<file path="config.mk">
export PLATFORM = ihp-sg13g2
export DESIGN_NAME = ethernet_ip_packet_sink
export DESIGN_NICKNAME = d
export VERILOG_FILES = /design/src/rtl/ethernet_ip_pkg.sv /design/src/rtl/ip_hdr_checksum_acc.sv /design/src/rtl/ethernet_ip_packet_sink.sv
export SDC_FILE = /design/constraint.sdc
export NUM_CORES = 1
export LEC_CHECK = 0
export BUFFER_PORTS_ARGS = -buffer_cell sg13g2_buf_4
export CAP_MARGIN = 40
export CORE_UTILIZATION = 62
export DETAILED_ROUTE_END_ITERATION = 10
export MAX_ROUTING_LAYER = Metal4
export PLACE_DENSITY = 0.88
export SLEW_MARGIN = 0
export SYNTH_ARGS = -nofsm -noshare
export SYNTH_HDL_FRONTEND = slang
export SYNTH_SLANG_ARGS = --single-unit
</file>
<file path="constraint.sdc">
create_clock -name clk -period 3.38 [get_ports clk]
set_input_delay 0.169 -clock clk [delete_from_list [all_inputs] [get_ports clk]]
set_output_delay 0.169 -clock clk [all_outputs]
set_load 0.02 [all_outputs]
</file>
<file path="src/rtl/ethernet_ip_pkg.sv">
// Shared types and constants for the Ethernet/IPv4 test-traffic receive checker.
package ethernet_ip_pkg;

   localparam int unsigned ETH_HDR_BYTES  = 14;
   localparam int unsigned IP_HDR_BYTES   = 20;
   localparam logic [7:0]  IPV4_VER_IHL   = 8'h45;
   localparam logic [15:0] ETHERTYPE_IPV4 = 16'h0800;

   typedef enum logic [1:0] {
      StEthHdr,
      StIpHdr,
      StPayload,
      StDrop
   } rx_state_e;

   typedef enum logic [2:0] {
      VerdGood,
      VerdTuser,
      VerdLen,
      VerdHdr,
      VerdPayload
   } verdict_e;

endpackage

</file>
<file path="src/rtl/ip_hdr_checksum_acc.sv">
// Byte-serial IPv4 header checksum accumulator: pairs bytes into big-endian halfwords and
// keeps a ones'-complement running sum.
module ip_hdr_checksum_acc (
   input  logic       clk,
   input  logic       aresetn,
   input  logic       clear,
   input  logic       enable,
   input  logic [7:0] byte_in,
   output logic       sum_ok
);

   logic        phase_q, phase_d;
   logic [7:0]  hi_q, hi_d;
   logic [16:0] sum_q, sum_d;
   logic [16:0] fold;

   always_comb begin
      phase_d = phase_q;
      hi_d    = hi_q;
      sum_d   = sum_q;
      if (clear) begin
         phase_d = 1'b0;
         hi_d    = 8'h00;
         sum_d   = 17'h0;
      end else if (enable) begin
         if (!phase_q) begin
            hi_d    = byte_in;
            phase_d = 1'b1;
         end else begin
            // End-around carry folded in on every add keeps the sum within 17 bits.
            sum_d   = {1'b0, sum_q[15:0]} + {1'b0, hi_q, byte_in} + {16'h0, sum_q[16]};
            phase_d = 1'b0;
         end
      end
   end

   assign fold   = {1'b0, sum_q[15:0]} + {16'h0, sum_q[16]};
   assign sum_ok = (fold[15:0] == 16'hFFFF);

   always_ff @(posedge clk or negedge aresetn) begin
      if (!aresetn) begin
         phase_q <= 1'b0;
         hi_q    <= 8'h00;
         sum_q   <= 17'h0;
      end else begin
         phase_q <= phase_d;
         hi_q    <= hi_d;
         sum_q   <= sum_d;
      end
   end

endmodule

</file>
<file path="src/rtl/ethernet_ip_packet_sink.sv">
// Receive-side checker for generated Ethernet/IPv4 test frames: parses headers, checks the
// repeated-ID payload, and keeps saturating verdict and sequence-gap counters.
module ethernet_ip_packet_sink
   import ethernet_ip_pkg::*;
#(
   parameter int unsigned PAYLOAD_WORDS = 11,
   parameter int unsigned CNT_WIDTH     = 32
) (
   input  logic                 clk,
   input  logic                 aresetn,
   input  logic [7:0]           s_axis_tdata,
   input  logic                 s_axis_tvalid,
   output logic                 s_axis_tready,
   input  logic                 s_axis_tlast,
   input  logic                 s_axis_tuser,
   input  logic [47:0]          cfg_dest_mac,
   input  logic [15:0]          cfg_ethertype,
   input  logic [31:0]          cfg_dest_ip,
   input  logic                 stats_clear,
   output logic [CNT_WIDTH-1:0] cnt_good,
   output logic [CNT_WIDTH-1:0] cnt_hdr_err,
   output logic [CNT_WIDTH-1:0] cnt_len_err,
   output logic [CNT_WIDTH-1:0] cnt_payload_err,
   output logic [CNT_WIDTH-1:0] cnt_tuser_err,
   output logic [CNT_WIDTH-1:0] cnt_seq_gap,
   output logic [31:0]          last_packet_id,
   output logic                 frame_done,
   output logic                 frame_good
);

   localparam logic [15:0] PAY_START = 16'(ETH_HDR_BYTES + IP_HDR_BYTES);
   localparam logic [15:0] LAST_IDX  = 16'(ETH_HDR_BYTES + IP_HDR_BYTES + 4 * PAYLOAD_WORDS - 1);
   localparam logic [15:0] TOT_LEN   = 16'(IP_HDR_BYTES + 4 * PAYLOAD_WORDS);

   function automatic logic [CNT_WIDTH-1:0] sat_inc(input logic [CNT_WIDTH-1:0] v);
      return (v == '1) ? v : v + 1'b1;
   endfunction

   rx_state_e      state_q, state_d;
   verdict_e       verdict_q, verdict_d;
   logic [15:0]    byte_cnt_q, byte_cnt_d;
   logic [15:0]    tot_len_q, tot_len_d;
   logic [23:0]    part_q, part_d;
   logic [31:0]    id_q, id_d;
   logic           hdr_err_q, hdr_err_d;
   logic           pay_err_q, pay_err_d;
   logic           done_q, done_d;
   logic           tready_q;
   logic           armed_q;
   logic [CNT_WIDTH-1:0] good_q, hdr_q, len_q, pay_q, tuser_q, gap_q;
   logic [31:0]    last_id_q;

   logic           beat, hdr_now, pay_now, hdr_acc, pay_acc;
   logic           csum_en, csum_clr, csum_ok;
   logic [1:0]     pos;
   logic [47:0]    mac_shift;
   logic [31:0]    ip_shift, word;

   assign beat      = s_axis_tvalid & tready_q;
   // Payload and dest-IP fields both start two bytes into a 32-bit-aligned index.
   assign pos       = byte_cnt_q[1:0] - 2'd2;
   assign mac_shift = cfg_dest_mac << {byte_cnt_q[2:0], 3'b000};
   assign ip_shift  = cfg_dest_ip << {pos, 3'b000};
   assign word      = {s_axis_tdata, part_q};

   always_comb begin
      state_d    = state_q;
      verdict_d  = verdict_q;
      byte_cnt_d = byte_cnt_q;
      tot_len_d  = tot_len_q;
      part_d     = part_q;
      id_d       = id_q;
      hdr_err_d  = hdr_err_q;
      pay_err_d  = pay_err_q;
      done_d     = 1'b0;
      hdr_now    = 1'b0;
      pay_now    = 1'b0;
      csum_en    = 1'b0;
      csum_clr   = 1'b0;
      hdr_acc    = hdr_err_q;
      pay_acc    = pay_err_q;
      if (beat) begin
         byte_cnt_d = (byte_cnt_q != 16'hFFFF) ? byte_cnt_q + 16'd1 : byte_cnt_q;
         unique case (state_q)
            StEthHdr: begin
               if (byte_cnt_q < 16'd6 && s_axis_tdata != mac_shift[47:40]) hdr_now = 1'b1;
               if (byte_cnt_q == 16'd12 && s_axis_tdata != cfg_ethertype[15:8]) hdr_now = 1'b1;
               if (byte_cnt_q == 16'd13 && s_axis_tdata != cfg_ethertype[7:0]) hdr_now = 1'b1;
               if (byte_cnt_q == 16'(ETH_HDR_BYTES - 1)) state_d = StIpHdr;
            end
            StIpHdr: begin
               csum_en = 1'b1;
               if (byte_cnt_q == 16'd14 && s_axis_tdata != IPV4_VER_IHL) hdr_now = 1'b1;
               if (byte_cnt_q == 16'd16) tot_len_d[15:8] = s_axis_tdata;
               if (byte_cnt_q == 16'd17) tot_len_d[7:0] = s_axis_tdata;
               if (byte_cnt_q >= 16'd30 && s_axis_tdata != ip_shift[31:24]) hdr_now = 1'b1;
               if (byte_cnt_q == PAY_START - 16'd1) state_d = StPayload;
            end
            StPayload: begin
               unique case (pos)
                  2'd0: part_d[7:0]   = s_axis_tdata;
                  2'd1: part_d[15:8]  = s_axis_tdata;
                  2'd2: part_d[23:16] = s_axis_tdata;
                  default: begin
                     if (byte_cnt_q == PAY_START + 16'd3) id_d = word;
                     else if (word != id_q) pay_now = 1'b1;
                  end
               endcase
               if (byte_cnt_q == LAST_IDX) state_d = StDrop;
            end
            StDrop: ;
            default: state_d = StDrop;
         endcase
         hdr_acc = hdr_err_q | hdr_now;
         pay_acc = pay_err_q | pay_now;
         hdr_err_d = hdr_acc;
         pay_err_d = pay_acc;
         if (s_axis_tlast) begin
            if (s_axis_tuser)
               verdict_d = VerdTuser;
            else if (byte_cnt_q != LAST_IDX || tot_len_d != TOT_LEN)
               verdict_d = VerdLen;
            else if (hdr_acc || !csum_ok)
               verdict_d = VerdHdr;
            else if (pay_acc)
               verdict_d = VerdPayload;
            else
               verdict_d = VerdGood;
            done_d     = 1'b1;
            state_d    = StEthHdr;
            byte_cnt_d = 16'd0;
            tot_len_d  = 16'd0;
            hdr_err_d  = 1'b0;
            pay_err_d  = 1'b0;
            csum_clr   = 1'b1;
         end
      end
   end

   ip_hdr_checksum_acc u_csum (
      .clk     (clk),
      .aresetn (aresetn),
      .clear   (csum_clr),
      .enable  (csum_en),
      .byte_in (s_axis_tdata),
      .sum_ok  (csum_ok)
   );

   always_ff @(posedge clk or negedge aresetn) begin
      if (!aresetn) begin
         state_q    <= StEthHdr;
         verdict_q  <= VerdGood;
         byte_cnt_q <= 16'd0;
         tot_len_q  <= 16'd0;
         part_q     <= 24'h0;
         id_q       <= 32'h0;
         hdr_err_q  <= 1'b0;
         pay_err_q  <= 1'b0;
         done_q     <= 1'b0;
         tready_q   <= 1'b0;
      end else begin
         state_q    <= state_d;
         verdict_q  <= verdict_d;
         byte_cnt_q <= byte_cnt_d;
         tot_len_q  <= tot_len_d;
         part_q     <= part_d;
         id_q       <= id_d;
         hdr_err_q  <= hdr_err_d;
         pay_err_q  <= pay_err_d;
         done_q     <= done_d;
         tready_q   <= 1'b1;
      end
   end

   // Counters are committed at the end of the frame_done cycle so a coincident clear wins.
   always_ff @(posedge clk or negedge aresetn) begin
      if (!aresetn) begin
         good_q    <= '0;
         hdr_q     <= '0;
         len_q     <= '0;
         pay_q     <= '0;
         tuser_q   <= '0;
         gap_q     <= '0;
         last_id_q <= 32'h0;
         armed_q   <= 1'b0;
      end else if (stats_clear) begin
         good_q  <= '0;
         hdr_q   <= '0;
         len_q   <= '0;
         pay_q   <= '0;
         tuser_q <= '0;
         gap_q   <= '0;
         armed_q <= 1'b0;
      end else if (done_q) begin
         unique case (verdict_q)
            VerdTuser:   tuser_q <= sat_inc(tuser_q);
            VerdLen:     len_q   <= sat_inc(len_q);
            VerdHdr:     hdr_q   <= sat_inc(hdr_q);
            VerdPayload: pay_q   <= sat_inc(pay_q);
            default: begin
               good_q <= sat_inc(good_q);
               if (armed_q && id_q != last_id_q + 32'd1) gap_q <= sat_inc(gap_q);
               last_id_q <= id_q;
               armed_q   <= 1'b1;
            end
         endcase
      end
   end

   assign s_axis_tready   = tready_q;
   assign cnt_good        = good_q;
   assign cnt_hdr_err     = hdr_q;
   assign cnt_len_err     = len_q;
   assign cnt_payload_err = pay_q;
   assign cnt_tuser_err   = tuser_q;
   assign cnt_seq_gap     = gap_q;
   assign last_packet_id  = last_id_q;
   assign frame_done      = done_q;
   assign frame_good      = done_q && (verdict_q == VerdGood);

endmodule

</file>
==> run metrics, run 1 <==
status=finished, final reports clean; aggregate routed wire length=78.83 mm; cts hold-fix bufs=1; largest net degree at the start of global routing=9; gp weighted congestion=0.7996; fin crit share=0.8342; vias per cell=6.696; Metal2 wire length=39.63 mm; top-level I/O count=337; Setup Viol. Count Final=0; power per cell area=252.9 nW/um^2; DIE AREA=76,600 sq um; H-tree Lvls=3; routed wl Metal3=35.08 mm; pins over their fanout limit=0; Achievable Freq=354.7 MHz; DRC errors left=0; die height=276.8 microns; top cells by area, synth=dfrbpq_1 47%, xnor2_1 6.4%, mux2_1 6.2%; first-pass GRT wire length=120.2 mm; worst min path class=in2reg; Worst Setup End Kind=flip-flop; number of buffers and inverters on the critical path=2; NumNets Final=2,599; Row Count=63; CP startpoint kind=flip-flop; peak supply drop=4.465 mV; clk slew on worst S/H paths=0.03 ns; Warnings, synthesis=1; Worst Path Arrival=3.02 ns; sequential cell area=17,050 sq um; DP Cell Count=2,433; Mapped Area=36,240 sq um; Clock Latency Late Sink=0.32 ns; critical-path maximum fanout=8; Slew Limit Fails=0; synthesized instance count=2,203; cells along the critical path=nand4_1 > or4_1 > nor4_1 > nand4_1 > mux2_1 > and4_1 > nand4_1 > o21ai_1 > buf_1 > buf_1 > nor4_1 > mux2_1; CTS Buffer Depth=3; clk sink count=348; Synth Register Bits=348; Final HPWL DP=60.95 mm; ys flop type=dfrbpq_1; Commonest cells post-synth=348 x dfrbpq_1, 275 x nor2_1, 237 x buf_1; # Post-CTS Setup Buffers=0; vias in the first global route=16,150; routed len/inst=31.63 microns; top cell type's share of synthesized area=0.4704; Multi-input gate area=16,670 sq um; CP required=3.58 ns; Area growth, synth to finish=17.61%; share of layout cells above drive strength 1=0.1645; GRT Total Usage=0.1814; syn_area_per_cell=16.45 sq um; Num CTS Buffers=53; die width=276.8 microns; CTS tree=done; Slowest-stage cell, CP=or4_1; Leak=1286 nW; TNS Setup=0 ns; ant diodes=0; DRT iter0 DRCs=1,042; most frequent cell after synthesis=dfrbpq_1; Slew headroom=0.7043; port buffer count=336; final hold violation count=0; Distinct cells, synth=35; Core ar.=57,500 sq um; root buffer cell=buf_8; Vias=16,690; Setup Crit Path Kind=reg2reg; fill count=2,220; initial antenna violation count=0; GRT overflow=0; FF-to-FF setup slack=0.56 ns; Period minus WS final=2.820 ns; CTS resizes=0; Starting Density=0.6303; unrepaired setup endpoints after global routing=false; Post-DRT Antenna Nets=0; Max Cap Viol=0; wire length on Metal4=4.122 mm; CP max stage delay=0.33 ns; Crit path max-delay family=simple AND/OR/NAND/NOR gates; Crit path top cell by count=nand4_1; drt pass-1 iters=5; Well Taps=0; Seq/Total Area, Yosys=0.4704; Worst-Margin Slew=0.7414 ns; Non-Filler Instances=2,492; final clock skew=0.01122 ns; leading area contributor after synthesis=dfrbpq_1; Post-Syn Nets=2,313
-- tightest hold or removal path: stages --
cell and delay, ns:
buf_4 0.08, nand3_1 0.04, o21ai_1 0.04
-- power breakdown --
group,internal (mW),switching [mW]
logic,0.608,0.602
registers,5.92,0.197
clock network,2.25,1.21
-- path summary, 6_finish.rpt --
kind / start / to / cells after the start
max: last_packet_id[0]$_DFFE_PN0P_ / cnt_seq_gap[30]$_DFFE_PN0P_ / 12
min: s_axis_tdata[6] / u_csum.hi_q[6]$_DFFE_PN0P_ / 3
max reg2reg: last_packet_id[0]$_DFFE_PN0P_ / cnt_seq_gap[30]$_DFFE_PN0P_ / 12
min reg2reg: hdr_err_q$_DFFE_PN0P_ / hdr_err_q$_DFFE_PN0P_ / 2
max in group asynchronous: aresetn / pay_err_q$_DFFE_PN0P_ / 5
min in group asynchronous: aresetn / cnt_seq_gap[1]$_DFFE_PN0P_ / 1
-- flip-flops by register name (all words and copies together), names as in the netlist, 2 cells and up --
name	flops
cnt_len_err	32
u_csum.hi_q	8
cnt_good	32
state_q	2
id_q	32
u_csum.sum_q	17
last_packet_id	32
part_q	24
byte_cnt_q	16
cnt_seq_gap	32
cnt_payload_err	32
verdict_q	3
cnt_hdr_err	32
tot_len_q	16
cnt_tuser_err	32
-- through the flow --
step	power, mW	setup WS, ns	util	hold slack (ns)	area [sq um]
after floorplan	6.957	1.135	-	0.2625	36240
after global placement	7.273	0.7162	0.6993	0.2774	40210
after detailed placement	7.340	0.6221	0.6993	0.2825	40210
after CTS	10.77	0.5932	0.7413	0.02531	42620
after global routing	11.04	0.3681	0.7413	0.02199	42620
final	10.78	0.5604	0.7413	0.04453	42620
-- per-layer routing --
layer	vias up	share of wire	track usage
Metal1	8222	-	-
Metal2	7797	0.50	0.3313
Metal3	667	0.44	0.2022
Metal4	0	0.052	0.005059
Metal5	-	0	-
-- cell type report --
| class | instances | area share |
|---|---|---|
| Clock buffer | 57 | 0.05606 |
| Sequential cell | 348 | 0.4000 |
| Clock inverter | 1 | 0.0002554 |
| Multi-Input combinational cell | 1510 | 0.3912 |
| Tie cell | 1 | 0.0001703 |
| Timing Repair Buffer | 502 | 0.1430 |
| Inverter | 73 | 0.009322 |
-- layout by cell type, fill, tap and decap left out, drive strengths merged, types with 74 or more instances in the layout --
cell type and count:
o21ai 103, xor2 107, dfrbpq 348, xnor2 161
mux2 124, nand2 158, inv 74, nand3 105
buf 558, nor2 277
-- cells by family after synthesis --
logic type             Yosys count  synth area share
AO/OA/AOI/OAI                  210           0.05674
XOR/XNOR                       268            0.1073
buffers and inverters          344           0.06929
flip-flops                     348            0.4704
multiplexers                   140           0.07891
other                            1         0.0002003
AND/OR/NAND/NOR                892            0.2171
(Power assumes the default switching activity.)
==> run 2, diff against run 1 <==
--- a/config.mk
+++ b/config.mk
@@ -5,12 +5,13 @@
 export SDC_FILE = /design/constraint.sdc
 export NUM_CORES = 1
 export LEC_CHECK = 0
+export ABC_AREA = 1
 export BUFFER_PORTS_ARGS = -buffer_cell sg13g2_buf_4
 export CAP_MARGIN = 40
-export CORE_UTILIZATION = 62
+export CORE_UTILIZATION = 52
 export DETAILED_ROUTE_END_ITERATION = 10
 export MAX_ROUTING_LAYER = Metal4
-export PLACE_DENSITY = 0.88
+export PLACE_DENSITY = 0.79
 export SLEW_MARGIN = 0
 export SYNTH_ARGS = -nofsm -noshare
 export SYNTH_HDL_FRONTEND = slang
==> constraint.sdc (replaced) <==
create_clock -name clk -period 2.5 [get_ports clk]
set_input_delay 0.125 -clock clk [delete_from_list [all_inputs] [get_ports clk]]
set_output_delay 0.125 -clock clk [all_outputs]
set_load 0.02 [all_outputs]
==> run 2 against run 1 <==
The flow now finishes with violations (setup timing). Sequential power up 39%. Flip-flop and latch count unchanged. Register-to-register slack worse by 1.1 ns. Sequential share of layout area down 1.8 points. Utilization down 7.1 points. Largest power group unchanged. Highest routed layer unchanged.
==> run metrics, run 2 <==
Warnings, synthesis=1; Vias=19,150; ant diodes=0; Worst Setup End Kind=flip-flop; Well Taps=0; DRT iter0 DRCs=1,437; Max Cap Viol=0; Area after DPL=41,160 sq um; Crit path top cell by count=nor3_2; gp weighted congestion=0.7712; H-tree Lvls=3; share of layout cells above drive strength 1=0.1952; clk slew on worst S/H paths=0.03 ns; Synth Register Bits=348; Area growth, synth to finish=27.50%; aggregate routed wire length=83.24 mm; unrepaired setup endpoints after global routing=true; Finished Cell Area=44,640 sq um; Slew Limit Fails=0; Clock Latency Late Sink=0.33 ns; failing checks=setup timing; DP Worst Slack=-0.4730 ns; largest net degree at the start of global routing=9; CTS tree=done; Post-Syn Nets=2,567; Achievable Freq=328.6 MHz; Core ar.=66,620 sq um; vias in the first global route=18,490; final hold violation count=0; die width=294.5 microns; most common cell after layout, fill and taps aside=buf_4; DRC errors left=0; sequential cell area=17,070 sq um; CTS Buffer Depth=3; GRT Total Usage=0.1658; Distinct cells, synth=33; Period minus WS final=3.043 ns; initial antenna violation count=0; fin crit share=1.217; peak supply drop=7.857 mV; Mapped Area=35,010 sq um; fill count=3,199; top-level I/O count=337; CP required=2.70 ns; routed len/inst=26.90 microns; drt pass-1 iters=7; Row Count=68; Worst-Margin Slew=0.3570 ns; Leak=1686 nW; Starting Density=0.5255; GRT overflow=0; status=finished, violations left; first-pass GRT wire length=126.7 mm; DIE AREA=86,720 sq um; syn_area_per_cell=14.25 sq um; die height=294.5 microns; final clock skew=0.01354 ns; Final HPWL DP=65.05 mm; most frequent cell after synthesis=nor2_1; Slew headroom=0.8576; top cells by area, synth=dfrbpq_1 49%, nor2_1 7.3%, nand2_1 7.0%; Slowest-stage cell, CP=dfrbpq_2; Multi-input gate area=15,720 sq um; worst min path class=in2reg; Seq/Total Area, Yosys=0.4869; Worst Path Arrival=3.25 ns; Crit path max-delay family=simple AND/OR/NAND/NOR gates; vias per cell=6.190; critical-path maximum fanout=7; final worst slack=-0.5429 ns; leading area contributor after synthesis=dfrbpq_1; Commonest cells post-synth=350 x nor2_1, 348 x dfrbpq_1, 337 x nand2_1; number of buffers and inverters on the critical path=6; power per cell area=341.5 nW/um^2; CP startpoint kind=flip-flop; pins over their fanout limit=0; port buffer count=336; Setup Viol. Count Final=32; NumNets Final=3,201; CP max stage delay=0.20 ns; top cell type's share of synthesized area=0.4869; synthesized instance count=2,457; ys flop type=dfrbpq_1; most frequent cells in the layout=341 x buf_4, 336 x buf_1, 334 x dfrbpq_1; Num CTS Buffers=53; Post-DRT Antenna Nets=0; clk sink count=348; root buffer cell=buf_8; Setup Crit Path Kind=reg2reg
-- run 2: cell types whose count changed in the layout (fill, tap and decap cells not counted), sizes merged, moves of 36 or more --
cell	change
mux2	-110
nor3	+162
nand2	+209
o21ai	+39
xnor2	-117
buf	+212
xor2	-59
inv	+209
nor2	+75
a21oi	+48
nor2b	+36
-- run 2: logic make-up after synthesis --
family	Yosys count	synth area share
mux	14	0.007255
compound gates	291	0.07957
xor+xnor	92	0.03814
flops	348	0.4869
other cells	1	0.0002073
simple gates	1294	0.3114
buf+inv	417	0.07654
-- run 2: final timing paths --
path | from | to | slack, ns | depth (start not counted)
setup / recovery | last_packet_id[0]$_DFFE_PN0P_ | cnt_seq_gap[13]$_DFFE_PN0P_ | -0.54 | 26
hold / removal | s_axis_tdata[3] | u_csum.hi_q[3]$_DFFE_PN0P_ | 0.04 | 3
setup reg to reg | last_packet_id[0]$_DFFE_PN0P_ | cnt_seq_gap[13]$_DFFE_PN0P_ | -0.54 | 26
hold reg to reg | tot_len_q[15]$_DFFE_PN0P_ | tot_len_q[15]$_DFFE_PN0P_ | 0.29 | 2
max in group asynchronous | aresetn | byte_cnt_q[6]$_DFFE_PN0P_ | 1.53 | 5
min in group asynchronous | aresetn | cnt_len_err[25]$_DFFE_PN0P_ | 0.18 | 2
-- run 2: metal layers --
| layer | up-vias | global-route usage | wire (microns) |
|---|---|---|---|
| Metal1 | 9586 | - | - |
| Metal2 | 8816 | 0.3006 | 43120 |
| Metal3 | 749 | 0.1867 | 35460 |
| Metal4 | 0 | 0.005024 | 4665 |
| Metal5 | - | - | 0 |
-- run 2: per-stage QoR --
stage	instances	setup TNS, ns	hold WS, ns	util	total power, mW
3_3_place_gp	2966	-12.05	0.2757	0.6178	10.40
6_report	3094	-15.88	0.03592	0.6700	15.25
4_1_cts	3036	-11.23	0.005674	0.6562	15.17
5_1_grt	3094	-24.48	0.005617	0.6700	15.74
2_1_floorplan	2457	-8.442	0.2220	-	9.688
3_5_place_dp	2966	-13.79	0.2815	0.6178	10.50
-- run 2: worst min-delay path, delay by kind of cell --
kind | cells | cell delay (ns)
buffers and inverters | 1 | 0.09
AO/OA/AOI/OAI | 1 | 0.06
AND/OR/NAND/NOR | 1 | 0.05
-- run 2: repair_timing --
action                     CTS  global route
gates resized for setup     10           118
setup endpoints to repair   36            87
hold endpoints to repair     3             0
pin swaps                    6            39
setup buffers               11            59
hold buffers                 1             0
-- run 2: power by group --
group	switching (mW)	internal [mW]	total [mW]
Sequential	0.297	8.19	8.48
Clock	1.65	3.04	4.69
Combinational	1.20	0.873	2.07
-- run 2: layout make-up --
| class | instances | share of cell area |
|---|---|---|
| clock inverters | 1 | 0.0002439 |
| clock buffers | 57 | 0.05353 |
| multi-input cells | 1691 | 0.3521 |
| flip-flops and latches | 348 | 0.3825 |
| inverters | 282 | 0.03491 |
| repair buffers | 714 | 0.1766 |
| tie cells | 1 | 0.0001626 |
==> run 3, diff against run 2 <==
--- a/config.mk
+++ b/config.mk
@@ -8,10 +8,12 @@
 export ABC_AREA = 1
 export BUFFER_PORTS_ARGS = -buffer_cell sg13g2_buf_4
 export CAP_MARGIN = 40
-export CORE_UTILIZATION = 52
+export CELL_PAD_IN_SITES_DETAIL_PLACEMENT = 0
+export CELL_PAD_IN_SITES_GLOBAL_PLACEMENT = 1
+export CORE_UTILIZATION = 40
 export DETAILED_ROUTE_END_ITERATION = 10
 export MAX_ROUTING_LAYER = Metal4
-export PLACE_DENSITY = 0.79
+export PLACE_DENSITY_LB_ADDON = 0.1
 export SLEW_MARGIN = 0
 export SYNTH_ARGS = -nofsm -noshare
 export SYNTH_HDL_FRONTEND = slang
==> run 3 against run 2 <==
The flow still finishes with violations (setup timing). Hold slack better by 0.035 ns. Power is 2.2% higher. Utilization is 14 points lower. Largest power group unchanged. Highest routed layer unchanged.
==> run metrics, run 3 (synthesis results as in run 2) <==
Well Taps=0; peak supply drop=16.63 mV; Setup Crit Path Kind=reg2reg; Max Cap Viol=0; most common cell after layout, fill and taps aside=buf_1; vias in the first global route=18,930; Vias=18,300; Worst Path Arrival=3.13 ns; Clock Latency Late Sink=0.28 ns; CTS Buffer Depth=3; number of buffers and inverters on the critical path=6; Leak=2805 nW; clk sink count=348; die width=330.9 microns; Area after DPL=41,440 sq um; fin crit share=1.185; critical-path maximum fanout=6; routed wl Metal3=38.34 mm; worst min path class=in2reg; die height=330.9 microns; CTS tree=done; NumNets Final=3,243; port buffer count=336; Worst-Margin Slew=0.4632 ns; failing checks=setup timing; final hold slack=0.07086 ns; pins over their fanout limit=0; routed len/inst=27.60 microns; Finished Cell Area=45,270 sq um; DRC errors left=0; gp weighted congestion=0.6888; DIE AREA=109,500 sq um; aggregate routed wire length=86.55 mm; Starting Density=0.4075; clk slew on worst S/H paths=0.02 ns; Slowest-stage cell, CP=dfrbpq_2; Row Count=77; share of layout cells above drive strength 1=0.2009; Setup Viol. Count Final=32; GRT overflow=0; drt pass-1 iters=5; Slew headroom=0.8153; fill count=4,996; DRT iter0 DRCs=910; Crit path max-delay family=simple AND/OR/NAND/NOR gates; CP startpoint kind=flip-flop; Achievable Freq=337.6 MHz; status=finished, violations left; largest net degree at the start of global routing=9; Num CTS Buffers=53; vias per cell=5.835; initial antenna violation count=0; Final HPWL DP=68.81 mm; Period minus WS final=2.962 ns; GRT Total Usage=0.1392; Worst Setup End Kind=flip-flop; first-pass GRT wire length=131.0 mm; Metal2 wire length=46.48 mm; final worst slack=-0.4617 ns; CP max stage delay=0.19 ns; wire length on Metal4=1.742 mm; Core ar.=85,920 sq um; Post-DRT Antenna Nets=0; unrepaired setup endpoints after global routing=true; most frequent cells in the layout=364 x buf_1, 344 x buf_4, 325 x dfrbpq_1; H-tree Lvls=3; Area growth, synth to finish=29.29%; final hold violation count=0; final clock skew=0.006620 ns; power per cell area=344.2 nW/um^2; CP required=2.67 ns; ant diodes=0; Slew Limit Fails=0; top-level I/O count=337; root buffer cell=buf_16
-- run 3: what timing repair did --
| action | 4_1_cts | 5_1_grt |
|---|---|---|
| endpoints found under the setup margin | 33 | 85 |
| hold endpoints to repair | 5 | 0 |
| pin swaps | 10 | 49 |
| resized for setup | 21 | 122 |
| hold buffers | 2 | 0 |
| setup buffers | 28 | 49 |
-- run 3: metrics by stage --
step	util	setup TNS (ns)	power (mW)	cells	setup slack, ns
6_report	0.5269	-13.28	15.58	3136	-0.4617
2_1_floorplan	-	-8.442	9.688	2457	-0.2896
4_1_cts	0.5169	-11.95	15.58	3091	-0.4178
3_5_place_dp	0.4824	-18.62	10.54	3004	-0.6221
5_1_grt	0.5269	-23.08	16.15	3136	-0.7551
3_3_place_gp	0.4824	-15.15	10.49	3004	-0.5002
-- run 3: routing by layer --
| metal | GRT usage | share of wire |
|---|---|---|
| Metal3 | 0.1655 | 0.44 |
| Metal2 | 0.2457 | 0.54 |
| Metal5 | - | 0 |
| Metal4 | 0 | 0.020 |
-- run 3: final timing paths --
path	startpoint	to	slack [ns]	cells past startpoint
max	last_packet_id[0]$_DFFE_PN0P_	cnt_seq_gap[21]$_DFFE_PN0P_	-0.46	27
min reg2reg	tot_len_q[13]$_DFFE_PN0P_	tot_len_q[13]$_DFFE_PN0P_	0.29	2
min	s_axis_tdata[3]	u_csum.hi_q[3]$_DFFE_PN0P_	0.07	3
max in group asynchronous	aresetn	u_csum.hi_q[0]$_DFFE_PN0P_	1.52	5
max reg2reg	last_packet_id[0]$_DFFE_PN0P_	cnt_seq_gap[21]$_DFFE_PN0P_	-0.46	27
min in group asynchronous	aresetn	cnt_good[8]$_DFFE_PN0P_	0.24	2
-- run 3: worst reg2reg max path, stage delays in order, from the launching register on --
cell      delay [ns]
dfrbpq_2        0.19
nand2_2         0.06
nor3_2          0.12
nand4_1         0.11
buf_2           0.11
nor3_2          0.09
nand4_1         0.14
nor3_2          0.14
nand4_1         0.12
buf_2           0.12
nor3_2          0.10
nand4_1         0.11
buf_2           0.11
nor3_2          0.12
nand4_1         0.19
nor2_2          0.14
nand3_1         0.12
a21oi_1         0.09
nand2_1         0.07
nand2_1         0.04
nand3_1         0.08
buf_4           0.10
nand2_2         0.04
buf_8           0.09
nand2_2         0.08
buf_8           0.10
nand2_2         0.03
nand2_2         0.04
-- run 3: where the power goes --
part,internal (mW),switching [mW]
sequential,8.20,0.314
combinational,0.903,1.15
clock,3.32,1.70
total,12.4,3.16
-- run 3: cell type report --
type                       instances  area [sq um]  share of cell area
tie                                1         7.258           0.0001603
multi-input combinational       1691         15770              0.3483
sequential                       348         17090              0.3775
timing repair buffer             756          8259              0.1825
clock buffer                      57          2586             0.05712
clock inverter                     1         10.89           0.0002405
inverter                         282          1550             0.03423
